## src/rtl/id_ex_stage.sv

```systemverilog
// id_ex_stage: ID/EX pipeline register with EX/MEM operand forwarding, load-use bubble insertion and bubble counter
module id_ex_stage #(
  parameter int CTRL_W = 16
) (
  input  logic              clk,
  input  logic              rst,
  input  logic              id_valid,
  output logic              id_ready,
  input  logic [31:0]       id_pc,
  input  logic [31:0]       id_imm,
  input  logic [4:0]        id_rs1,
  input  logic [4:0]        id_rs2,
  input  logic [4:0]        id_rd,
  input  logic              id_use_rs1,
  input  logic              id_use_rs2,
  input  logic              id_rd_we,
  input  logic              id_is_load,
  input  logic [CTRL_W-1:0] id_ctrl,
  input  logic [31:0]       rf_a,
  input  logic [31:0]       rf_b,
  input  logic [31:0]       ex_result,
  input  logic [4:0]        mem_rd,
  input  logic              mem_we,
  input  logic [31:0]       mem_data,
  input  logic              ex_ready,
  input  logic              flush,
  output logic              ex_valid,
  output logic [31:0]       ex_pc,
  output logic [31:0]       ex_imm,
  output logic [31:0]       ex_op_a,
  output logic [31:0]       ex_op_b,
  output logic [4:0]        ex_rd,
  output logic              ex_rd_we,
  output logic              ex_is_load,
  output logic [CTRL_W-1:0] ex_ctrl,
  output logic [31:0]       bubble_count
);
  logic        ex_live;
  logic        mem_live;
  logic        hazard;
  logic [31:0] op_a;
  logic [31:0] op_b;
  assign ex_live  = ex_valid & ex_rd_we & (ex_rd != 5'd0);
  assign mem_live = mem_we & (mem_rd != 5'd0);
  assign hazard   = id_valid & ex_live & ex_is_load &
                    ((id_use_rs1 & (id_rs1 == ex_rd)) | (id_use_rs2 & (id_rs2 == ex_rd)));
  assign id_ready = ex_ready & ~hazard;
  // a held load has no result yet, so only non-load EX results are forwarded
  always_comb begin
    op_a = (id_rs1 == 5'd0) ? 32'd0 :
           (ex_live & ~ex_is_load & (id_rs1 == ex_rd)) ? ex_result :
           (mem_live & (id_rs1 == mem_rd)) ? mem_data : rf_a;
    op_b = (id_rs2 == 5'd0) ? 32'd0 :
           (ex_live & ~ex_is_load & (id_rs2 == ex_rd)) ? ex_result :
           (mem_live & (id_rs2 == mem_rd)) ? mem_data : rf_b;
  end
  always_ff @(posedge clk) begin
    if (rst) begin
      ex_valid     <= 1'b0;
      ex_pc        <= '0;
      ex_imm       <= '0;
      ex_op_a      <= '0;
      ex_op_b      <= '0;
      ex_rd        <= '0;
      ex_rd_we     <= 1'b0;
      ex_is_load   <= 1'b0;
      ex_ctrl      <= '0;
      bubble_count <= '0;
    end else if (flush) begin
      ex_valid <= 1'b0;
    end else if (ex_ready) begin
      if (hazard) begin
        ex_valid <= 1'b0;
        if (~&bubble_count) bubble_count <= bubble_count + 32'd1;
      end else begin
        ex_valid   <= id_valid;
        ex_pc      <= id_pc;
        ex_imm     <= id_imm;
        ex_op_a    <= op_a;
        ex_op_b    <= op_b;
        ex_rd      <= id_rd;
        ex_rd_we   <= id_rd_we;
        ex_is_load <= id_is_load;
        ex_ctrl    <= id_ctrl;
      end
    end
  end
endmodule

```

## config.mk

```make
export PLATFORM = ihp-sg13g2
export DESIGN_NAME = id_ex_stage
export DESIGN_NICKNAME = d
export VERILOG_FILES = /design/src/rtl/id_ex_stage.sv
export SDC_FILE = /design/constraint.sdc
export NUM_CORES = 1
export LEC_CHECK = 0
export BUFFER_PORTS_ARGS = -buffer_cell sg13g2_buf_2
export CORE_MARGIN = 20
export CORE_UTILIZATION = 35
export CTS_CLUSTER_DIAMETER = 50
export DETAILED_ROUTE_END_ITERATION = 8
export HOLD_SLACK_MARGIN = 0.06
export PLACE_DENSITY_LB_ADDON = 0.3
export RECOVER_POWER = 25
export SYNTH_ARGS = -nofsm -noshare
export SYNTH_HDL_FRONTEND = slang
export SYNTH_SLANG_ARGS = --single-unit
```

## constraint.sdc

```tcl
create_clock -name clk -period 2.1 [get_ports clk]
set_input_delay 0.42 -clock clk [delete_from_list [all_inputs] [get_ports clk]]
set_output_delay 0.42 -clock clk [all_outputs]
set_load 0.01 [all_outputs]
```

---- Yosys cells after proc, flatten, opt, wreduce, memory -nomap -nowiden ----
Cells that the tools add are included.
storage, ports and cells
  register bits after elaboration ......... 184
  input port bits ......................... 238
  output and inout port bits .............. 185
  logic and storage cells ................. 49
cells by class
  $add $sub $neg .......................... 1
  equality and inequality tests ........... 4
  multiplexer cells ....................... 7
  bitwise logic cells ..................... 19
  reductions and logical operators ........ 8
operators with widths
  operator               number
  $mux 32                6
  $add 32x1->32 const B  1
  $reduce_and 32->1      1
  $eq 5x5->1             4
  $and 1x1->1            14
  $logic_not 5->1        2
  $reduce_bool 5->1      2
  $not 1->1              4
  $reduce_and 4->1       1
  $reduce_and 3->1       1
  $reduce_or 2->1        1
  $mux 1                 1
  $or 1x1->1             1

---- Longest topological paths before layout ----
Gate-level depths: netlist of the first run.
  word-level depth ........................ 7
  mapped depth ............................ 10

---- Worst setup path after synthesis of the first run ----
Ideal clock, no wire load.
  path type ............................... in2reg
  from .................................... input port id_rs1[2]
  to ...................................... register ex_rd[1]
  data arrival time ....................... 1514 ps
  slack ................................... 464 ps
  stages .................................. 10
  buffers on the path ..................... 4
  path through ............................ xor2_1 -> nor4_1 -> a22oi_1 -> buf_2 -> o21ai_1 -> buf_2 -> buf_8 -> buf_8 -> mux2_1 -> nor2b_1
on the way
  cells in the longest elaborated chain, start to end .. 6
RTL lines
  item                        line  text
  start: declaration          11    input logic [4:0] id_rs1,
  $eq 5x5->1                  46    ((id_use_rs1 & (id_rs1 == ex_rd)) | (id_use_rs2 & (id_rs2 == ex_rd)));
  $and 1x1->1                 46
  $or 1x1->1                  46
  $and 1x1->1                 45    assign hazard = id_valid & ex_live & ex_is_load &
  $not 1->1 (no line)         n/a
  $reduce_and 3->1 (no line)  n/a
  end signal: assignment      81    ex_rd <= id_rd;
  end: declaration            32    output logic [4:0] ex_rd,
Every way passes these cells.
A chain may end at the register's enable or synchronous reset.

---- Worst setup path after layout of the first run ----
  from .................................... register ex_rd[0]
  to ...................................... output port id_ready
on the way
  cells in the longest elaborated chain, start to end .. 7
  elaborated cells between the ends (all ways) .. 12
  those cells by class .................... eq/ne (2); bitwise (9); reduce/logical (1)
RTL lines
  item                      line  text
  $reduce_bool 5->1         43    assign ex_live = ex_valid & ex_rd_we & (ex_rd != 5'd0);
  $and 1x1->1               43
  $and 1x1->1 (2 in a row)  45
  $and 1x1->1 *             45
  $not 1->1 (no line) *     n/a
  $and 1x1->1 *             47    assign id_ready = ex_ready & ~hazard;
  end: declaration          8     output logic id_ready,
Mark *: on every way between the ends. The rest lies on a longest branch, timed or not.

==> flow_metrics.tcl, run 1 <==
set metrics [dict create \
    antenna_found_initial 0 \
    routed-via-count 8709 \
    drive_above_1_share_pct 26.3 \
    synth_top_area_share_pct 50.5 \
    grt_usage_pct 8.93 \
    io_pins 423 \
    hp-start "flush" \
    core_area_sq_mm 0.0502 \
    cp.required_ps 1680 \
    whs_path_depth 3 \
    cp.arrival_ps 1510 \
    min_to "ex_valid$_SDFFE_PP0P_" \
    grt_pass1_vias 9293 \
    clk_path_buf_depth 3 \
    syn-cell-area_sq_mm 0.0178 \
    remaining_drc_errors 0 \
    numCtsBuffers 49 \
    rr_startpoint "bubble_count[1]$_SDFFE_PP0P_" \
    clk_latency_ps 370 \
    synth_ff_type "dfrbpq_1" \
    use_metal4_pct 0.148 \
    cts_root_buf "buf_8" \
    start_util_pct 35.5 \
    gp_congestion 0.592 \
    hold_viol_final 0 \
    period_share_pct 92.1 \
    nets 1891 \
    n_tap_cell 0 \
    ys.warnings.count 1 \
    clk_pin_slew_ps 30 \
    setup_tns_ps 0 \
    synthToLayoutAreaGrowth_pct 38.4 \
    synth_common_cells "184 x dfrbpq_1, 163 x mux2_1, 142 x o21ai_1" \
    r2r_end "bubble_count[25]$_SDFFE_PP0P_" \
    synth_cell_types 34 \
    skew_ps 5.47 \
    synthTopCellsByArea "dfrbpq_1 51%, mux2_1 17%, o21ai_1 7.2%" \
    die_h_um 266 \
    clock-sinks 184 \
    slew_violations 0 \
    syn_area_per_cell_sq_um 18.4 \
    start_kind "register" \
    path_class "register to output pin" \
    overflow 0 \
    post-route-min-period_ps 1930 \
    drt-initial-drc-count 332 \
    placed_cell_area_sq_mm 0.0233 \
    die-area_sq_mm 0.0706 \
    end_kind "output pin" \
    ff2ff_setup_slack_ps 280 \
    hold_class "primary input to register" \
    viasPerCell 5.25 \
    outcome "finished with violations" \
    timing.hold.ws_ps 233 \
    netlist_instances 967 \
    p_per_area_mw_per_mm2 371 \
    ctsHoldBuffers 0 \
    routedWlPerCell_um 29.7 \
    setup_viol 0 \
    io_buffer_count 422 \
    maxCapViolations 0 \
    drtPass1Iterations 4 \
    peakVddDrop_mv 8.39 \
    final_util_pct 49.2 \
    relSlewSlack_pct 85.7 \
    grt-busiest-layer "Metal2" \
    metal3_usage_pct 14.7 \
    antenna_cells 0 \
    grt_max_degree 17 \
    dp_hpwl_um 41400 \
    p_leak_nw 1730 \
    worst-path-max-fanout 5 \
    fmax_ghz 0.517 \
    ant_nets 0 \
    core.rowCount 59 \
    grt.metal2_usage_pct 21.6 \
    routed_wl_um 49400 \
    h-tree-depth 5 \
    seq_area_frac_synth_pct 50.5 \
    final_area_sq_mm 0.0247 \
    synth_seq_cells 184 \
    failed_checks "fanout limit" \
    die_x_um 266 \
    tightest_slew_ps 358 \
    grt_pass1_wl_um 70500 \
    grt_setup_unrepaired "no" \
    cts_tree "done" \
    synth.most_common_cell "dfrbpq_1" \
    synth_top_area_cell "dfrbpq_1" \
    drv_fanout 1 \
    r2r.worst_path.cells 7 \
]
[cell families after synthesis]
family | share of synthesized area, %
compound gates | 8.42
xor+xnor | 1.79
buf+inv | 4.93
flops | 50.5
mux | 16.6
other cells | 0.0407
simple gates | 17.7
[routing by layer]
metal	vias up	wire length [um]
Metal3	145	22500
Metal5	-	0
Metal2	3912	26000
Metal1	4652	-
Metal4	0	846
[where the power goes]
part	switching (mW)	total (mW)	internal, mW
clock	1.16	3.43	2.27
combinational	0.346	0.770	0.424
sequential	0.0520	4.96	4.91
total	1.56	9.17	7.61
[layout by cell type (no fill, tap or decap), types with 16 or more instances in the layout]
master,count
buf_2,359
dfrbpq_1,184
tiehi,184
mux2_1,163
buf_1,147
o21ai_1,142
nor2b_1,102
nand2_1,74
nand2b_1,67
buf_8,48
nor2_1,24
inv_1,19
a21oi_1,18
buf_16,16
[cell type report]
| type | count | area (sq um) |
|---|---|---|
| fillers | 2996 | 25500 |
| flip-flops and latches | 184 | 9010 |
| multi-input cells | 695 | 7960 |
| repair buffers | 528 | 4780 |
| clock buffers | 49 | 1500 |
| tie cells | 184 | 1340 |
| inverters | 11 | 59.9 |
| clock inverters | 8 | 43.5 |
[through the flow]
| stage | setup slack [ps] | std cells | power, mW |
|---|---|---|---|
| finish | 167 | 1659 | 9.17 |
| global route | 18.2 | 1659 | 9.46 |
| CTS | 47.8 | 1659 | 9.27 |
| detailed placement | 2.12 | 1602 | 5.79 |
| global placement | 11.4 | 1602 | 5.78 |
| floorplan | 464 | 1150 | 5.40 |
[worst max-delay path: stages, from the launching register on]
cell and delay [ps]:
dfrbpq_1 230, nor4_1 290, a21o_1 260, nor2_1 100, nor2b_1 140, buf_2 130
[registers in the layout, indices dropped and copies added (netlist names)]
signal        flops
ex_valid          1
ex_ctrl          16
ex_op_b          32
ex_imm           32
ex_op_a          32
ex_rd_we          1
ex_is_load        1
ex_rd             5
bubble_count     32
ex_pc            32
[how the worst max path moves through the flow]
stage | startpoint | endpoint | slack, ps | cells past startpoint
global route | ex_rd[1]$_SDFFE_PP0P_ | id_ready | 20 | 5
CTS | ex_rd[1]$_SDFFE_PP0P_ | id_ready | 50 | 7
detailed placement | id_rs2[1] | ex_pc[26]$_SDFFE_PP0P_ | 2 | 11
global placement | id_rs2[1] | ex_imm[22]$_SDFFE_PP0P_ | 10 | 11
finish | ex_rd[0]$_SDFFE_PP0P_ | id_ready | 170 | 5
floorplan | id_rs1[2] | ex_rd[1]$_SDFFE_PP0P_ | 460 | 10
[what timing repair did]
action,CTS,global route
endpoints found under the setup margin,0,1
gates resized for setup,0,2
setup buffers,0,0
(Power assumes the default switching activity.)
==> run 2: changes to the inputs <==
==> constraint.sdc (replaced) <==
create_clock -name clk -period 2.1 [get_ports clk]
set_input_delay 0.42 -clock clk [delete_from_list [all_inputs] [get_ports clk]]
set_output_delay 0.42 -clock clk [all_outputs]
set_load 0.05 [all_outputs]
==> run 2 against run 1 <==
Net effect:
- the flow still finishes with violations (fanout limit)
- critical path depth is 3 higher
- register-to-register slack about the same
- routed wire length fell by 0.92%
- non-clock buffer count rose by 18
- cell count grew 1.1%
- first-iteration DRC count shrank 9.0%
- maximum frequency fell by 0.98%
- hold slack about the same
- global-route usage is 0.064 points lower
- largest cell class unchanged
- highest routed layer unchanged
==> flow_metrics.tcl, run 2 (same netlist as run 1, synthesis figures left out) <==
set metrics [dict create \
    tightest_slew_ps 352 \
    routedWlPerCell_um 29.2 \
    clk_path_buf_depth 3 \
    ctsHoldBuffers 0 \
    die-area_sq_mm 0.0706 \
    final_cell_mix "354 x buf_2, 184 x tiehi, 183 x dfrbpq_1" \
    failed_checks "fanout limit" \
    period_share_pct 93.0 \
    start_kind "register" \
    metal3_length_um 22200 \
    io_buffer_count 422 \
    synthToLayoutAreaGrowth_pct 38.9 \
    dp_hpwl_um 41000 \
    die_x_um 266 \
    peakVddDrop_mv 4.85 \
    clk_pin_slew_ps 30 \
    drt-initial-drc-count 302 \
    antenna_cells 0 \
    cts_tree "done" \
    path_class "register to output pin" \
    layout_commonest_cell "buf_2" \
    register_area_sq_mm 0.00902 \
    routed-via-count 8719 \
    antenna_found_initial 0 \
    cts_root_buf "buf_8" \
    end_kind "output pin" \
    wl_metal2_um 25600 \
    grt_usage_pct 8.87 \
    drive_above_1_share_pct 25.6 \
    numCtsBuffers 49 \
    fillers 2979 \
    drv_fanout 1 \
    hold_class "primary input to register" \
    ant_nets 0 \
    fmax_ghz 0.512 \
    crit_slowest_cell "dfrbpq_1" \
    cp.arrival_ps 1530 \
    io_pins 423 \
    outcome "finished with violations" \
    multiInputGateArea_sq_mm 0.00796 \
    hp-start "flush" \
    rr_startpoint "ex_rd[2]$_SDFFE_PP0P_" \
    grt_pass1_wl_um 70100 \
    start_util_pct 35.5 \
    routed_wl_um 48900 \
    maxCapViolations 0 \
    drtPass1Iterations 5 \
    viasPerCell 5.20 \
    ff2ff_setup_slack_ps 270 \
    total_power_mw 9.34 \
    h-tree-depth 5 \
    path_cells "xor2_1 -> nor4_2 -> a22oi_1 -> buf_4 -> buf_2 -> nor2_2 -> nor2b_1 -> buf_2" \
    nets 1909 \
    setup_tns_ps 0 \
    p_per_area_mw_per_mm2 377 \
    remaining_drc_errors 0 \
    core_area_sq_mm 0.0502 \
    dr_wl_metal4_um 1050 \
    p_leak_nw 1730 \
    cp-startpoint "ex_rd[2]$_SDFFE_PP0P_" \
    n_tap_cell 0 \
    routed.top_layer "Metal4" \
    worst-path-max-fanout 7 \
    skew_ps 6.71 \
    grt_setup_unrepaired "no" \
    cp_common_cell "buf_2" \
    die_h_um 266 \
    clock-sinks 184 \
    gp_congestion 0.593 \
    cp.required_ps 1680 \
    grt_pass1_vias 9286 \
    post-route-min-period_ps 1950 \
    cp_slowest_stage_delay_ps 230 \
    clk_latency_ps 370 \
    slew_violations 0 \
    grt_max_degree 17 \
    core.rowCount 59 \
    relSlewSlack_pct 86.0 \
    overflow 0 \
    setup_viol 0 \
    hold_viol_final 0 \
]
-- run 2: changes by cell type in the layout (fill, tap and decap cells not counted) --
cell	before	now
dfrbpq_2	0	1
dfrbpq_1	184	183
buf_1	147	173
nor2_2	0	1
buf_4	7	6
buf_8	48	46
buf_2	359	354
nor2_1	24	23
-- run 2: metrics by stage --
stage                     cell area (sq um)  util (%)  hold slack, ps  cells  setup WS, ps
after floorplan                       19200         -             405   1150           345
after global placement                23300      46.5             273   1618          35.4
after detailed placement              23400      46.5             276   1619          -112
after CTS                             24900      49.7             206   1677          21.4
after global routing                  24800      49.4             213   1677          9.82
final                                 24800      49.4             233   1677           148
-- run 2: what timing repair did --
| action | in CTS | in global routing |
|---|---|---|
| pin swaps | 1 | 0 |
| setup endpoints to repair | 1 | 1 |
| setup buffers | 1 | 0 |
| gates resized for setup | 1 | 3 |
-- run 2: cell type report --
| class | count | share of cell area, % |
|---|---|---|
| Sequential cell | 184 | 36.4 |
| Clock buffer | 49 | 6.07 |
| Inverter | 11 | 0.242 |
| Timing Repair Buffer | 546 | 19.6 |
| Tie cell | 184 | 5.39 |
| Multi-Input combinational cell | 695 | 32.1 |
| Clock inverter | 8 | 0.176 |
-- run 2: metal layers --
| layer | vias up | GRT usage, % |
|---|---|---|
| Metal1 | 4685 | - |
| Metal2 | 3870 | 21.5 |
| Metal3 | 164 | 14.6 |
| Metal4 | 0 | 0 |
| Metal5 | - | 0 |
-- run 2: path summary, 6_finish.rpt --
| kind | end | depth (start not counted) |
|---|---|---|
| worst min-delay path | ex_valid$_SDFFE_PP0P_ | 3 |
| worst max register to register | ex_pc[9]$_SDFFE_PP0P_ | 11 |
| worst min register to register | ex_op_b[21]$_SDFFE_PP0P_ | 2 |
| worst max-delay path | id_ready | 8 |
-- run 2: critical path: cells and delay by family, from the launching register on --
family,cells,cell delay (ps)
buffers and inverters,3,360
flip-flops,1,230
AND/OR/NAND/NOR,3,320
AO/OA/AOI/OAI,1,110
XOR/XNOR,1,140
-- run 2: report_power, final --
group	switching [mW]	internal, mW
logic	0.538	0.426
registers	0.0503	4.91
clock network	1.14	2.27
total	1.73	7.61
==> run 3: changes to the inputs <==
--- a/config.mk
+++ b/config.mk
@@ -6,6 +6,8 @@
 export NUM_CORES = 1
 export LEC_CHECK = 0
 export BUFFER_PORTS_ARGS = -buffer_cell sg13g2_buf_2
+export CELL_PAD_IN_SITES_DETAIL_PLACEMENT = 0
+export CELL_PAD_IN_SITES_GLOBAL_PLACEMENT = 1
 export CORE_MARGIN = 20
 export CORE_UTILIZATION = 35
 export CTS_CLUSTER_DIAMETER = 50
==> run 3 against run 2 <==
Net effect:
- the flow still finishes with violations (fanout limit)
- cell count is 0.24% lower
- register-to-register slack better by 140 ps
- maximum frequency down 0.75%
- hold slack improved by 11 ps
- routed wire length up 1.8%
- critical path type unchanged
==> flow_metrics.tcl, run 3 (same netlist as run 1, synthesis figures left out) <==
set metrics [dict create \
    clock-sinks 184 \
    r2r_end "bubble_count[30]$_SDFFE_PP0P_" \
    cts_root_buf "buf_8" \
    grt_pass1_vias 9434 \
    fmax_ghz 0.508 \
    numCtsBuffers 49 \
    postCtsSetupRepairBufs 0 \
    fillers 2985 \
    routed-via-count 8632 \
    io_buffer_count 422 \
    period_share_pct 93.7 \
    rr_startpoint "bubble_count[1]$_SDFFE_PP0P_" \
    clk_latency_ps 370 \
    antenna_found_initial 0 \
    gp_congestion 0.598 \
    final_cell_mix "349 x buf_2, 184 x tiehi, 182 x dfrbpq_1" \
    die_x_um 266 \
    tightest_slew_ps 369 \
    final_util_pct 49.7 \
    hold_viol_final 0 \
    layout_commonest_cell "buf_2" \
    io_pins 423 \
    clk_path_buf_depth 3 \
    routed_wl_um 49800 \
    overflow 0 \
    grt_setup_unrepaired "no" \
    cts_tree "done" \
    drive_above_1_share_pct 26.1 \
    worst-path-max-fanout 7 \
    viasPerCell 5.16 \
    hold_class "primary input to register" \
    remaining_drc_errors 0 \
    h-tree-depth 5 \
    path_class "register to output pin" \
    cp-startpoint "ex_rd[2]$_SDFFE_PP0P_" \
    start_util_pct 35.5 \
    relSlewSlack_pct 85.3 \
    ctsHoldBuffers 0 \
    crit_path_end "id_ready" \
    drv_fanout 1 \
    synthToLayoutAreaGrowth_pct 39.8 \
    p_seq_share_pct 52.9 \
    die-area_sq_mm 0.0706 \
    grt_usage_pct 9.01 \
    pwr-share-clk_pct 36.7 \
    n_tap_cell 0 \
    p_comb_share_pct 10.4 \
    start_kind "register" \
    die_h_um 266 \
    ant_nets 0 \
    ff2ff_setup_slack_ps 410 \
    drtPass1Iterations 4 \
    r2r.worst_path.cells 7 \
    grt_max_degree 17 \
    slew_violations 0 \
    dp_hpwl_um 41900 \
    end_kind "output pin" \
    post-route-min-period_ps 1970 \
    peakVddDrop_mv 6.37 \
    antenna_cells 0 \
    routedWlPerCell_um 29.8 \
    p_leak_nw 1720 \
    cp.arrival_ps 1550 \
    core.rowCount 59 \
    maxCapViolations 0 \
    hp-start "id_valid" \
    outcome "finished with violations" \
    internal_power_mw 7.63 \
    clk_pin_slew_ps 30 \
    switching_power_mw 1.76 \
    skew_ps 6.94 \
    swShare_pct 18.7 \
    cp.required_ps 1680 \
    p_per_area_mw_per_mm2 376 \
    drt-initial-drc-count 332 \
    core_area_sq_mm 0.0502 \
    setup_viol 0 \
    nets 1905 \
    failed_checks "fanout limit" \
    grt_pass1_wl_um 70600 \
    setup_tns_ps 0 \
]
[run 3: cell count changes in the layout (fill, tap and decap cells not counted), sizes merged]
cell,delta
buf,-4
[run 3: power by group through the flow]
stage / Sequential (mW) / Clock, mW / Combinational [mW]
final: 4.96 / 3.44 / 0.981
after global routing: 4.97 / 3.67 / 1.05
after CTS: 4.97 / 3.52 / 0.998
after detailed placement: 5.01 / 0 / 0.994
after global placement: 5.01 / 0 / 0.990
after floorplan: 5.21 / 0 / 0.381
[run 3: how the worst min path moves through the flow]
stage,slack [ps],cells past startpoint,end
floorplan,410,2,ex_op_a[31]$_SDFFE_PP0P_
finish,240,3,ex_valid$_SDFFE_PP0P_
global route,210,3,ex_valid$_SDFFE_PP0P_
CTS,220,3,ex_valid$_SDFFE_PP0P_
global placement,270,2,ex_op_b[29]$_SDFFE_PP0P_
detailed placement,270,2,ex_op_b[25]$_SDFFE_PP0P_
[run 3: timing repair]
action,CTS,global route
cloned,0,0
endpoints found under the setup margin,1,1
gates resized for setup,1,3
[run 3: area by class of cell]
| type | instances | area [sq um] | area share, % |
|---|---|---|---|
| repair buffers | 542 | 5020 | 20.1 |
| clock buffers | 49 | 1500 | 6.03 |
| tie cells | 184 | 1340 | 5.35 |
| clock inverters | 8 | 43.5 | 0.175 |
| flip-flops and latches | 184 | 9020 | 36.2 |
| multi-input cells | 695 | 7960 | 31.9 |
| inverters | 11 | 59.9 | 0.240 |
[run 3: critical path, stage by stage, from the launching register on]
cell,delay (ps)
dfrbpq_1,280
xor2_1,120
nor4_2,190
a22oi_1,140
buf_2,160
nor2_1,90
nor2b_1,50
buf_2,140
[run 3: per-layer routing]
layer | vias to the layer above | wire, um | global-route usage, %
Metal5 | - | 0 | 0
Metal4 | 0 | 438 | 0
Metal3 | 56 | 23700 | 15.5
Metal2 | 3891 | 25600 | 21.1
Metal1 | 4685 | - | -
[run 3: stage by stage]
stage                     power (mW)  worst slack, ps  cell area [sq um]  hold WS (ps)  cells
after floorplan                 5.59              345              19200           405   1150
after global placement          6.00              139              23500           271   1616
after detailed placement        6.00              111              23500           275   1616
after CTS                       9.48             35.4              25100           219   1673
after global routing            9.69             24.5              24900           215   1673
final                           9.39              133              24900           244   1673
